[config.mk]
export PLATFORM = asap7
export DESIGN_NAME = lut_ptr
export DESIGN_NICKNAME = d
export VERILOG_FILES = /design/src/rtl/lut_ptr_pkg.sv /design/src/rtl/lut_ptr_entry.sv /design/src/rtl/lut_ptr.sv
export SDC_FILE = /design/constraint.sdc
export NUM_CORES = 1
export LEC_CHECK = 0
export ABC_AREA = 0
export BUFFER_PORTS_ARGS = -buffer_cell BUFx4_ASAP7_75t_R
export CORE_ASPECT_RATIO = 0.7
export CORE_MARGIN = 1.2
export CORE_UTILIZATION = 50
export CORNER = TC
export DETAILED_ROUTE_END_ITERATION = 10
export PLACE_DENSITY = 0.79
export SYNTH_ARGS = -nofsm -noshare
export SYNTH_HDL_FRONTEND = slang
export SYNTH_HIERARCHICAL = 1
export SYNTH_MINIMUM_KEEP_SIZE = 0
export SYNTH_SLANG_ARGS = --single-unit
export TNS_END_PERCENT = 1
[constraint.sdc]
# times in ps, capacitances in fF
create_clock -name clk -period 320 [get_ports clk]
set_clock_uncertainty 20 [all_clocks]
set_input_delay 48 -clock clk [delete_from_list [all_inputs] [get_ports clk]]
set_output_delay 48 -clock clk [all_outputs]
set_load 10 [all_outputs]
[src/rtl/lut_ptr_pkg.sv]
// Shared types and helpers for the lut_ptr pointer table.
//   upd_dir_t      : post-update direction (increment / decrement)
//   INIT_VALS_DFLT : default packed reset values for the 4 x 8-bit build
//   step()         : modular add/subtract of a stride, returns {wrap, new}
package lut_ptr_pkg;

  typedef enum logic {
    UPD_INC = 1'b0,
    UPD_DEC = 1'b1
  } upd_dir_t;

  // Entry 0 sits in the LSBs.
  localparam logic [31:0] INIT_VALS_DFLT = {8'd255, 8'd5, 8'd4, 8'd3};

  // Widest address the step helper handles.
  localparam int unsigned STEP_W = 32;

  // Steps 'old' by 'stride' modulo 2**width. 'old' and 'stride' must already
  // fit in 'width' bits. Bit STEP_W of the result is the wrap flag.
  function automatic logic [STEP_W:0] step(input logic [STEP_W-1:0] old,
                                           input upd_dir_t          dir,
                                           input logic [STEP_W-1:0] stride,
                                           input int unsigned       width);
    logic [STEP_W-1:0] mask;
    logic [STEP_W-1:0] nxt;
    logic              wrap;
    mask = (width >= STEP_W) ? '1 : ((32'd1 << width) - 32'd1);
    if (dir == UPD_INC) begin
      nxt  = (old + stride) & mask;
      wrap = (nxt < old);
    end else begin
      nxt  = (old - stride) & mask;
      wrap = (nxt > old);
    end
    return {wrap, nxt};
  endfunction

endpackage

[src/rtl/lut_ptr_entry.sv]
// One pointer register of the lut_ptr table.
//   clk_i, reset_i : clock, asynchronous active-high reset to RST_VAL
//   ld_en_i        : load ld_data_i (has priority over a step)
//   step_en_i      : step by STRIDE in direction step_dir_i
//   val_o          : current register value
//   wrap_o         : the step that would be taken now wraps (combinational)
module lut_ptr_entry
  import lut_ptr_pkg::*;
#(
  parameter int unsigned        ADDR_W  = 8,
  parameter int unsigned        STRIDE  = 1,
  parameter logic [ADDR_W-1:0]  RST_VAL = '0
) (
  input  logic              clk_i,
  input  logic              reset_i,
  input  logic              ld_en_i,
  input  logic [ADDR_W-1:0] ld_data_i,
  input  logic              step_en_i,
  input  upd_dir_t          step_dir_i,
  output logic [ADDR_W-1:0] val_o,
  output logic              wrap_o
);

  logic [ADDR_W-1:0] val_q, val_d;
  logic [STEP_W:0]   step_res;
  logic              unused_step;

  always_comb begin
    step_res = step(STEP_W'(val_q), step_dir_i, STEP_W'(STRIDE), ADDR_W);
    val_d    = val_q;
    if (ld_en_i) begin
      val_d = ld_data_i;
    end else if (step_en_i) begin
      val_d = step_res[ADDR_W-1:0];
    end
  end

  // Upper bits of the helper result are zero by construction.
  assign unused_step = ^step_res;

  always_ff @(posedge clk_i or posedge reset_i) begin
    if (reset_i) begin
      val_q <= RST_VAL;
    end else begin
      val_q <= val_d;
    end
  end

  assign val_o  = val_q;
  assign wrap_o = step_res[STEP_W];

endmodule

[src/rtl/lut_ptr.sv]
// Writable pointer table producing data-memory addresses from a selector.
//   clk, reset : clock, asynchronous active-high reset to INIT_VALS
//   ptr        : selects the entry for the current access
//   dm_adr     : entry[ptr] (pre-update), all-ones when ptr >= DEPTH
//   upd_en     : post-update entry[ptr] by STRIDE; upd_dir 0 = add, 1 = sub
//   wr_en      : load wr_data into entry[wr_ptr]; wins over an update
//   wrapped    : registered pulse, previous edge's update wrapped
module lut_ptr
  import lut_ptr_pkg::*;
#(
  parameter int unsigned               PTR_W     = 2,
  parameter int unsigned               DEPTH     = 4,
  parameter int unsigned               ADDR_W    = 8,
  parameter int unsigned               STRIDE    = 1,
  parameter logic [DEPTH*ADDR_W-1:0]   INIT_VALS = (DEPTH*ADDR_W)'(INIT_VALS_DFLT)
) (
  input  logic              clk,
  input  logic              reset,
  input  logic [PTR_W-1:0]  ptr,
  output logic [ADDR_W-1:0] dm_adr,
  input  logic              upd_en,
  input  logic              upd_dir,
  input  logic              wr_en,
  input  logic [PTR_W-1:0]  wr_ptr,
  input  logic [ADDR_W-1:0] wr_data,
  output logic              wrapped
);

  logic [ADDR_W-1:0] ent_val [DEPTH];
  logic [DEPTH-1:0]  ld_en;
  logic [DEPTH-1:0]  step_en;
  logic [DEPTH-1:0]  step_wrap;
  logic              wrapped_q, wrapped_d;

  for (genvar g = 0; g < DEPTH; g++) begin : g_entry
    lut_ptr_entry #(
      .ADDR_W  (ADDR_W),
      .STRIDE  (STRIDE),
      .RST_VAL (INIT_VALS[g*ADDR_W +: ADDR_W])
    ) u_entry (
      .clk_i      (clk),
      .reset_i    (reset),
      .ld_en_i    (ld_en[g]),
      .ld_data_i  (wr_data),
      .step_en_i  (step_en[g]),
      .step_dir_i (upd_dir_t'(upd_dir)),
      .val_o      (ent_val[g]),
      .wrap_o     (step_wrap[g])
    );
  end

  // Selectors beyond DEPTH match no entry, so they read all-ones and never
  // load or step anything.
  always_comb begin
    ld_en   = '0;
    step_en = '0;
    dm_adr  = '1;
    for (int unsigned i = 0; i < DEPTH; i++) begin
      ld_en[i]   = wr_en && (wr_ptr == PTR_W'(i));
      step_en[i] = upd_en && (ptr == PTR_W'(i)) && !ld_en[i];
      if (ptr == PTR_W'(i)) begin
        dm_adr = ent_val[i];
      end
    end
    // Only a step that is actually taken may flag a wrap.
    wrapped_d = |(step_en & step_wrap);
  end

  always_ff @(posedge clk or posedge reset) begin
    if (reset) begin
      wrapped_q <= 1'b0;
    end else begin
      wrapped_q <= wrapped_d;
    end
  end

  assign wrapped = wrapped_q;

endmodule

; Word level (Yosys, flattened, before mapping)
; Cells that the tools add are included.
[word_totals]
regBits = 33
in_bits = 17
out_inout_bits = 9
[op_classes]
addsub = 8
n_lt_le_gt_ge = 8
eq_ne = 6
n_mux = 20
bitwise = 1
n_reduce_logical = 23
[op_table]
columns = cell, n
row1 = 8-bit 2-to-1 mux, 16
row2 = 8-bit by 1-bit adder with 8-bit output (second input constant), 4
row3 = 8-bit > comparator, 4
row4 = 8-bit less-than comparator, 4
row5 = 8-bit by 1-bit subtractor with 8-bit output (second input constant), 4
row6 = 1-bit logical AND, 12
row7 = 2-bit == test (second input constant), 4
row8 = 2-bit nonzero test, 4
row9 = 4-bit bitwise AND, 1
row10 = 2-bit by 1-bit == test with 1-bit output (second input constant), 2
row11 = 1-bit zero test, 4
row12 = 2-bit zero test, 2
row13 = 1-bit 2-to-1 mux, 4
row14 = 4-bit OR reduction, 1

; Longest topological paths before layout
; Gate-level depths: netlist of the first run.
[depth]
depth_word = 6
depth_mapped = 9
depth_no_buf = 7

; Hierarchy
; The synthesis of the first run kept the hierarchy.
[modules_own_cells]
columns = mod, n_inst, cells_each, area_per_inst_um2
row1 = lut_ptr_entry, 4, 85, 10.323
row2 = lut_ptr, 1, 80, 7.407

; Worst setup path before layout of the first run
; Ideal clock, no wire load.
[synth_path]
kind = register to register
start = register g_entry[1].u_entry.val_q[1]
end = register wrapped_q, in the netlist wrapped
setup_time_ps = 18.8
t_arrival_ps = 256.1
setup_slack_ps = 25.1
stages_incl_launch_ff = 8
synth_period_minus_slack_ps = 294.9
path_cell_list = DFFASRHQNx1 -> BUFx6f -> AND4x1 -> AND4x1 -> AND3x1 -> OR2x2 -> AND5x1 -> OR4x1
[synth_between]
elab_chain_cells = 5
word_cells_on_any_way = 7
classes_between = 2 x add/sub / 2 x order compare / 1 x mux / 1 x bitwise / 1 x reduce/logical
[synth_rtl]
columns = item, line
row1 = "start, declared", lut_ptr_entry.sv:24  ; logic [ADDR_W-1:0] val_q, val_d;
row2 = "start signal, assigned", lut_ptr_entry.sv:45  ; val_q <= val_d;
row3 = 8-bit by 1-bit adder with 8-bit output / 8-bit by 1-bit subtractor with 8-bit output (equally long branches), "lut_ptr_pkg.sv:29, lut_ptr_pkg.sv:32"
row4 = 8-bit less-than comparator / 8-bit > comparator (equally long branches), "lut_ptr_pkg.sv:30, lut_ptr_pkg.sv:33"
row5 = 1-bit 2-to-1 mux (*), lut_ptr_pkg.sv:28  ; if (dir == UPD_INC) begin
row6 = named net step_wrap[1], lut_ptr.sv:32  ; logic [DEPTH-1:0] step_wrap;
row7 = 4-bit bitwise AND (*), lut_ptr.sv:66  ; wrapped_d = |(step_en & step_wrap);
row8 = 4-bit OR reduction (*), lut_ptr.sv:66
row9 = named net wrapped_d, lut_ptr.sv:33  ; logic wrapped_q, wrapped_d;
row10 = "end signal, assigned", lut_ptr.sv:73  ; wrapped_q <= wrapped_d;
row11 = "end, declared", lut_ptr.sv:33
; The timed path passes the listed nets; every way through them passes the cells marked *.
; A chain may end at the register's enable or synchronous reset.

; Final worst setup path of the first run
[layout_path]
start = register g_entry[3].u_entry.val_q[4]
end = output dm_adr[4]
[layout_between]
elab_chain_cells = 1
[layout_rtl]
columns = item, line
row1 = "start, declared", lut_ptr_entry.sv:24
row2 = "start signal, assigned", lut_ptr_entry.sv:45
row3 = 8-bit 2-to-1 mux, lut_ptr.sv:61  ; if (ptr == PTR_W'(i)) begin
row4 = "end, declared", lut_ptr.sv:20  ; output logic [ADDR_W-1:0] dm_adr,
; Every way passes these cells.

==> flow_summary.yaml, run 1 <==
run_status:
  status: "finished with violations"
  violations: "negative setup slack"
setup_path:
  worstPathArrival_ps: 258
  worstSetupPathType: "flip-flop to output pin"
  worstSetupEndpointType: "output pin"
  reg2reg_depth: 6
  crit_fanout: 8
  crit_required_ps: 252
  rr_startpoint: "g_entry[1].u_entry/val_o[0]"
  rrSetupSlack_ps: 20
  cp-start-kind: "flip-flop"
  worstReg2RegEnd: "wrapped"
yosys:
  synth_cells: 420
  yosysTopAreaCell: "DFFASRHQNx1"
  ys_seq_elements: 33
  ys_top_cells_by_area: "DFFASRHQNx1 (26%), AND2x2 (8.3%), AO21x1 (7.9%)"
  seq_area_frac_synth_pct: 25.7
  syn_area_sq_um: 48.7
  ys_warn_count: 36
  async_flop_share_pct: 100
  synth_flop_cell: "DFFASRHQNx1"
  ys_top_cells_by_count: "INVx1 (57), AND2x2 (46), AO21x1 (44)"
  synthDistinctLibCells: 28
  avgSynthCellArea_sq_um: 0.116
  synth.most_common_cell: "INVx1"
  synth_top_area_share_pct: 25.7
sta:
  hold_viol: 0
  setup_violations: 2
  rsz0062_at_grt: "true"
  slew_headroom_pct: 68.9
  drv_slew: 0
  setup_ws_ps: -6.19
  period_share_pct: 102
  fmax_ghz: 3.07
  worst_pin_slew_ps: 99.7
  fin_crit_ps: 326
  setup_tns_ps: -12.0
floorplanning:
  rows: 30
  die_y_um: 10.7
  chipWidth_um: 14.2
  core_sq_um: 94.9
  initial_core_util_pct: 51.3
  fp.dieArea_sq_um: 151
  io_pins: 26
finish:
  nets: 502
  finalInstanceArea_sq_um: 55.7
  drive_gt1_share_pct: 41.0
  seqCellArea_sq_um: 12.5
  multi_input_area_sq_um: 30.4
  diodes: 0
  fillCellCount: 542
  area_growth_syn_to_layout_pct: 14.4
routing:
  drc: 0
  via_per_inst: 7.19
  drtAntennaViolNets: 0
  vias: 3919
  drt_first_pass_iters: 4
  avgRoutedWirePerCell_um: 2.03
  wl_m2_um: 429
  wl_um: 1110
  drtIter0Drc: 96
  route.m4.wl_um: 128
  dr_wl_m3_um: 524
clocking:
  cts.reportedPaths.clkPinSlew_ps: 21
  h-tree-depth: 2
  clkSinkCount: 33
  cts_buffer_depth: 2
  cts_buffers: 5
  cts_tree: "built"
  clk_latency_ps: 55
  clockRootBuffer: "BUFx4"
placement:
  place_area_sq_um: 54.0
  io_buffers: 25
  place_hpwl_um: 851
  place_congestion: 0.627
worst_hold_path:
  hp-class: "input pin to flip-flop"
  worstHoldPathCells: 3
  worstHoldStart: "wr_data[6]"
  hold_end: "g_entry[3].u_entry/val_o[6]"
global_route:
  grt_pass1_wl_um: 1730
  grt_max_degree: 21
  track_usage_pct: 9.14
  grt_overflow: 0
  grt_pass1_vias: 3550
pwr:
  ir_drop_v: 0.00263
  p_per_area_nw_per_um2: 10500
  p_leak_nw: 45.3
run:
  cap_violations: 0
-- worst max-delay path by stage --
stage	slack, ps	start	cells past startpoint	to
after floorplan	25	g_entry[1].u_entry/val_o[1]	7	wrapped
final	-6	g_entry[3].u_entry/val_o[4]	5	dm_adr[4]
after global routing	-13	g_entry[2].u_entry/val_o[7]	6	dm_adr[7]
after CTS	-7	g_entry[2].u_entry/val_o[2]	6	dm_adr[2]
after detailed placement	9	wr_en	8	g_entry[0].u_entry/val_o[5]
after global placement	11	upd_dir	7	wrapped
-- state kept, by name, indices dropped and copies added, names as in the netlist --
signal,count
g_entry.u_entry/val_o,32
wrapped,1
-- metrics by stage --
stage	util [%]	setup slack [ps]	total power [W]	hold WS, ps	cells
floorplan	-	25.1	0.000448	10.4	448
global placement	56.9	10.9	0.000483	40.8	532
detailed placement	56.9	8.78	0.000488	41.5	532
CTS	58.4	-6.68	0.000578	8.54	544
global route	58.7	-12.9	0.000606	9.39	545
finish	58.7	-6.19	0.000586	8.81	545
-- routing by layer --
metal	global-route usage (%)	share of wire [%]	vias up
M1	-	-	1486
M3	18.0	47	275
M7	0	0	-
M5	1.61	2.2	0
M6	0	0	0
M2	22.7	39	2130
M4	1.99	12	28
-- where the power goes --
part,switching [W],internal [W],total (W)
logic,0.000156,0.000168,0.000323
registers,0.0000375,0.000141,0.000179
clock network,0.0000419,0.0000417,0.0000836
-- logic make-up (layout without fill, tap and decap cells) --
family                    after synthesis  in the layout  share of synthesized area (%)
and+or+nand+nor                       175            175                           34.2
other                                   5             33                          0.449
DFF                                    33             33                           25.7
AOI/OAI and AO/OA                      96             96                           21.4
buffers and inverters                  91            128                           11.5
xor gates and xnor gates               20             20                           6.71
-- area by class of cell --
| class | count | share of cell area [%] |
|---|---|---|
| Multi-Input combinational cell | 291 | 54.5 |
| Tie cell | 33 | 2.59 |
| Inverter | 58 | 4.66 |
| Timing Repair Buffer | 63 | 11.3 |
| Tap cell | 60 | 3.14 |
| Sequential cell | 33 | 22.4 |
| Clock buffer | 7 | 1.36 |
-- placed cells by master, fill, tap and decap left out, drive strengths merged --
| cell | synthesis | layout |
|---|---|---|
| BUF | 33 | 70 |
| INV | 58 | 58 |
| AND2 | 46 | 46 |
| AO21 | 44 | 44 |
| DFFASRHQN | 33 | 33 |
| TIEHI | 5 | 33 |
| NAND2 | 32 | 32 |
| OR3 | 23 | 23 |
| OR2 | 20 | 20 |
| XNOR2 | 20 | 20 |
| OA211 | 16 | 16 |
| AND4 | 15 | 15 |
| OA21 | 12 | 12 |
| AND3 | 11 | 11 |
| OR4 | 9 | 9 |
| NOR2 | 9 | 9 |
| NAND3 | 9 | 9 |
| OAI21 | 8 | 8 |
| OA22 | 8 | 8 |
| AOI221 | 4 | 4 |
| OA33 | 4 | 4 |
| AND5 | 1 | 1 |
-- repair_timing --
action / 4_1_cts / 5_1_grt
gates resized for setup: 13 / 7
pin swaps: 0 / 1
endpoints found under the setup margin: 8 / 8
hold buffers: 2 / 0
setup buffers: 3 / 1
endpoints found under the hold margin: 19 / 0
-- critical path, stage by stage, from the launching register on --
cell and delay, ps:
DFFASRHQNx1 89, INVx1 18, AND2x2 23, AO21x1 22, OA21x2 25, BUFx6f 23
(Power assumes the default switching activity.)
==> inputs of run 2 (changes only) <==
--- a/config.mk
+++ b/config.mk
@@ -12,7 +12,7 @@
 export CORE_UTILIZATION = 50
 export CORNER = TC
 export DETAILED_ROUTE_END_ITERATION = 10
-export PLACE_DENSITY = 0.79
+export PLACE_DENSITY = 0.73
 export SYNTH_ARGS = -nofsm -noshare
 export SYNTH_HDL_FRONTEND = slang
 export SYNTH_HIERARCHICAL = 1
==> run 2 against run 1 <==
  * Clock-buffer cell count up 1
  * Sequential power down 3%
  * Design area rose by 3.2%
  * Core utilization is 1.9 points higher
  * Non-clock buffer count is 17 higher
  * The run now ends clean
==> flow_summary.yaml, run 2 (synthesis gave the netlist of run 1 again) <==
setup_path:
  startpoint: "g_entry[3].u_entry/val_o[6]"
  worstReg2RegEnd: "wrapped"
  crit_fanout: 6
  rr_startpoint: "g_entry[1].u_entry/val_o[0]"
  worstSetupPathType: "flip-flop to output pin"
  crit_required_ps: 252
  crit_end: "dm_adr[6]"
  worstSetupEndpointType: "output pin"
  worstPathArrival_ps: 248
  reg2reg_depth: 7
  rrSetupSlack_ps: 14
  cp-start-kind: "flip-flop"
finish:
  largest_reg_flops: 32
  drive_gt1_share_pct: 43.1
  final_cell_mix: "INVx1 (54), BUFx3 (51), AND2x2 (46)"
  multi_input_area_sq_um: 30.4
  nets: 519
  finalInstanceArea_sq_um: 57.5
  final_common_cell: "INVx1"
  diodes: 0
  fillCellCount: 511
  seqCellArea_sq_um: 12.5
  area_growth_syn_to_layout_pct: 18.1
global_route:
  track_usage_pct: 8.97
  grt_overflow: 0
  grt_pass1_vias: 3475
  grt_max_degree: 20
  grt_pass1_wl_um: 1690
clocking:
  cts_buffer_depth: 2
  cts_tree: "built"
  clkSinkCount: 33
  cts_buffers: 5
  clockRootBuffer: "BUFx4"
  cts.reportedPaths.clkPinSlew_ps: 22
  h-tree-depth: 2
  clk_latency_ps: 55
floorplanning:
  die_y_um: 10.7
  rows: 30
  io_pins: 26
  chipWidth_um: 14.2
  fp.dieArea_sq_um: 151
  core_sq_um: 94.9
  initial_core_util_pct: 51.3
placement:
  place_hpwl_um: 813
  dp_slack_ps: 6.98
  io_buffers: 25
  place_congestion: 0.641
  place_area_sq_um: 53.8
sta:
  fmax_ghz: 3.16
  slew_headroom_pct: 68.7
  setup_violations: 0
  period_share_pct: 98.8
  drv_slew: 0
  hold_viol: 0
  rsz0062_at_grt: "true"
  fin_crit_ps: 316
  worst_pin_slew_ps: 100
  setup_ws_ps: 3.83
routing:
  wl_um: 1080
  drc: 0
  via_per_inst: 6.93
  route.m4.wl_um: 134
  drtIter0Drc: 91
  drtAntennaViolNets: 0
  avgRoutedWirePerCell_um: 1.91
  dr_wl_m3_um: 515
  drt_first_pass_iters: 4
  vias: 3904
  wl_m2_um: 405
pwr:
  p_total_w: 0.000630
  ir_drop_v: 0.00292
  p_leak_nw: 48.0
  p_per_area_nw_per_um2: 11000
worst_hold_path:
  worstHoldPathCells: 3
  hp-class: "input pin to flip-flop"
run:
  cap_violations: 0
run_status:
  status: "finished clean"
==> run 2: changes by cell type in the layout (fill, tap and decap cells not counted) <==
cell    change
BUFx6f      -1
BUFx8       +1
BUFx10      +1
BUFx3      +17
BUFx4f      +1
BUFx2       -1
==> run 2: where the power goes <==
part           total (W)  switching [W]  internal (W)
Clock           0.000106      0.0000443     0.0000620
Combinational   0.000349       0.000164      0.000185
Sequential      0.000174      0.0000328      0.000141
Total           0.000630       0.000242      0.000388
==> run 2: through the flow <==
step / instances / hold slack (ps) / TNS, ps / util [%]
final: 563 / 8.60 / 0 / 60.6
after global routing: 563 / 8.76 / -15.0 / 60.6
after CTS: 545 / 7.09 / -8.75 / 58.8
after detailed placement: 529 / 41.3 / 0 / 56.6
after global placement: 529 / 40.8 / 0 / 56.6
after floorplan: 448 / 10.4 / 0 / -
==> run 2: layout make-up <==
type	count	area share, %
multi-input cells	291	52.8
clock buffers	8	1.85
well taps	60	3.04
flip-flops and latches	33	21.8
repair buffers	80	13.5
tie cells	33	2.51
inverters	58	4.51
==> run 2: worst max-delay path, stage by stage (launching register included) <==
cell         delay [ps]
DFFASRHQNx1          79
INVx1                20
AND2x2               24
AO21x1               21
OA21x2               24
BUFx6f               22
==> run 2: worst min path at each step <==
stage,startpoint,slack [ps],end
floorplan,reset,10,wrapped
global placement,reset,41,wrapped
detailed placement,reset,41,wrapped
CTS,wr_data[6],7,g_entry[0].u_entry/val_o[6]
global route,wr_data[6],9,g_entry[0].u_entry/val_o[6]
finish,wr_data[6],9,g_entry[1].u_entry/val_o[6]
==> run 2: what timing repair did <==
action / in CTS / in global routing
hold buffers: 2 / 0
setup endpoints to repair: 8 / 8
gates resized for setup: 15 / 4
setup buffers: 6 / 18
hold endpoints to repair: 20 / 0
==> run 2: metal layers <==
layer	part of all wire (%)	track usage (%)	up-vias
M7	0	0	-
M6	0	0	0
M5	1.9	1.64	0
M4	12	2.20	22
M3	48	17.5	256
M2	38	22.2	2105
M1	-	-	1521
==> inputs of run 3 (changes only) <==
--- a/config.mk
+++ b/config.mk
@@ -9,10 +9,10 @@
 export BUFFER_PORTS_ARGS = -buffer_cell BUFx4_ASAP7_75t_R
 export CORE_ASPECT_RATIO = 0.7
 export CORE_MARGIN = 1.2
-export CORE_UTILIZATION = 50
+export CORE_UTILIZATION = 39
 export CORNER = TC
 export DETAILED_ROUTE_END_ITERATION = 10
-export PLACE_DENSITY = 0.73
+export PLACE_DENSITY = 0.61
 export SYNTH_ARGS = -nofsm -noshare
 export SYNTH_HDL_FRONTEND = slang
 export SYNTH_HIERARCHICAL = 1
==> run 3 against run 2 <==
  * Maximum frequency decreased by 1.1%
  * Combinational power decreased by 4%
  * Design area decreased by 1.7%
  * Clock power decreased by 20%
  * Register-to-register slack got worse by 2 ps
  * First-iteration DRC count increased by 24%
  * Sequential cell count unchanged
  * Routed wire length increased by 5.1%
  * Total power decreased by 5.3%
  * Final cell count decreased by 0.36%
  * Sequential share of layout area increased by 0.38 points
  * Largest cell class unchanged
==> flow_summary.yaml, run 3 (synthesis gave the netlist of run 1 again) <==
global_route:
  grt_overflow: 0
  grt_pass1_wl_um: 1790
  grt_max_degree: 20
  track_usage_pct: 7.62
  grt_pass1_vias: 3517
pwr:
  p_per_area_nw_per_um2: 10600
  switchingPower_w: 0.000238
  swShare_pct: 40.0
  clkPwrFrac_pct: 14.3
  power_frac_seq_pct: 29.3
  intPower_w: 0.000358
  ir_drop_v: 0.00282
  combPwrFrac_pct: 56.4
  p_leak_nw: 46.1
  p_total_w: 0.000596
clocking:
  cts_tree: "built"
  clkSinkCount: 33
  h-tree-depth: 2
  clockRootBuffer: "BUFx4"
  clk_latency_ps: 56
  cts_buffers: 5
  cts.reportedPaths.clkPinSlew_ps: 22
  cts_buffer_depth: 2
sta:
  fin_crit_ps: 320
  slew_headroom_pct: 69.1
  drv_slew: 0
  setup_violations: 0
  worst_pin_slew_ps: 98.8
  fmax_ghz: 3.13
  period_share_pct: 99.9
  hold_slack_ps: 8.91
  rsz0062_at_grt: "true"
  hold_viol: 0
floorplanning:
  io_pins: 26
  initial_core_util_pct: 39.9
  core_sq_um: 122
  die_y_um: 11.7
  rows: 34
  chipWidth_um: 15.8
  fp.dieArea_sq_um: 185
finish:
  fillCellCount: 661
  largest_reg_flops: 32
  diodes: 0
  final_cell_mix: "INVx1 (54), AND2x2 (46), AO21x1 (44), BUFx3 (44)"
  nets: 510
  final_common_cell: "INVx1"
  drive_gt1_share_pct: 42.0
  area_growth_syn_to_layout_pct: 16.0
setup_path:
  crit_fanout: 4
  crit_chain: "INVx1 -> AND2x2 -> AO21x1 -> OR2x2 -> OA21x2 -> BUFx6f"
  worstSetupEndpointType: "output pin"
  crit_required_ps: 252
  slowest_delay_ps: 70
  cp-start-kind: "flip-flop"
  worstPathArrival_ps: 252
  path_delay_family: "flip-flops"
  critPathBufInv: 2
  worstSetupPathType: "flip-flop to output pin"
  cpMaxStageDelayCell: "DFFASRHQNx1"
routing:
  drtIter0Drc: 113
  avgRoutedWirePerCell_um: 2.02
  drtAntennaViolNets: 0
  wl_um: 1130
  drc: 0
  drt_first_pass_iters: 2
  vias: 3834
  via_per_inst: 6.83
run_status:
  status: "finished clean"
placement:
  place_hpwl_um: 868
  place_congestion: 0.531
  io_buffers: 25
worst_hold_path:
  hp-class: "input pin to flip-flop"
run:
  cap_violations: 0
-- run 3: cell types whose count changed in the layout (fill, tap and decap cells not counted) --
cell and change:
BUFx10 -1, BUFx2 +1, BUFx3 -7, BUFx6f -2, BUFx8 -1
-- run 3: power groups by stage --
stage	Sequential, W	Combinational [W]	Clock [W]
after global routing	0.000177	0.000351	0.0000896
final	0.000175	0.000336	0.0000851
after CTS	0.000176	0.000322	0.0000856
after floorplan	0.000165	0.000283	0
after detailed placement	0.000184	0.000305	0
after global placement	0.000183	0.000302	0
-- run 3: routing by layer --
layer	track usage [%]	vias to the layer above	wire length (um)
M3	14.1	201	507
M7	0	-	0
M4	1.77	23	95
M2	19.9	2110	507
M1	-	1500	-
M5	1.20	0	21
M6	0	0	0
-- run 3: area by class of cell --
cell class                 instances  area (sq um)  area share, %
tie                               33          1.44           2.55
clock buffer                       7         0.758           1.34
tap                               68          1.98           3.51
multi-input combinational        291          30.4           53.7
timing repair buffer              71          6.87           12.2
sequential                        33          12.5           22.1
inverter                          58          2.60           4.59
-- run 3: final timing paths --
path                                                   from  slack, ps  cells past startpoint                     endpoint
worst max-delay path            g_entry[2].u_entry/val_o[0]        0.2                      6                    dm_adr[0]
worst min-delay path                             wr_data[6]          9                      3  g_entry[1].u_entry/val_o[6]
worst max register to register  g_entry[1].u_entry/val_o[0]         12                      7                      wrapped
worst min register to register  g_entry[2].u_entry/val_o[5]         72                      3  g_entry[2].u_entry/val_o[5]
max in group asynchronous                             reset        206                      3  g_entry[3].u_entry/val_o[6]
min in group asynchronous                             reset         15                      4                      wrapped
-- run 3: metrics by stage --
step                      TNS [ps]  setup WS (ps)  util [%]  std cells  instance area (sq um)
after global placement           0           6.53      44.5        541                   54.3
final                            0          0.229      46.3        561                   56.5
after floorplan                  0           25.1         -        448                   49.9
after CTS                    -3.38          -3.38      45.9        557                   56.0
after detailed placement         0           4.92      44.5        541                   54.3
after global routing         -19.5          -6.97      46.3        561                   56.5
-- run 3: timing repair --
action,in CTS,in global routing
setup endpoints to repair,8,8
endpoints found under the hold margin,15,0
hold buffers,2,0
setup buffers,7,4
pin swaps,0,1
gates resized for setup,11,7
-- run 3: tightest hold or removal path: cells and delay by family --
kind	cells	cell delay (ps)
buffers and inverters	2	36
AOI/OAI and AO/OA	1	15
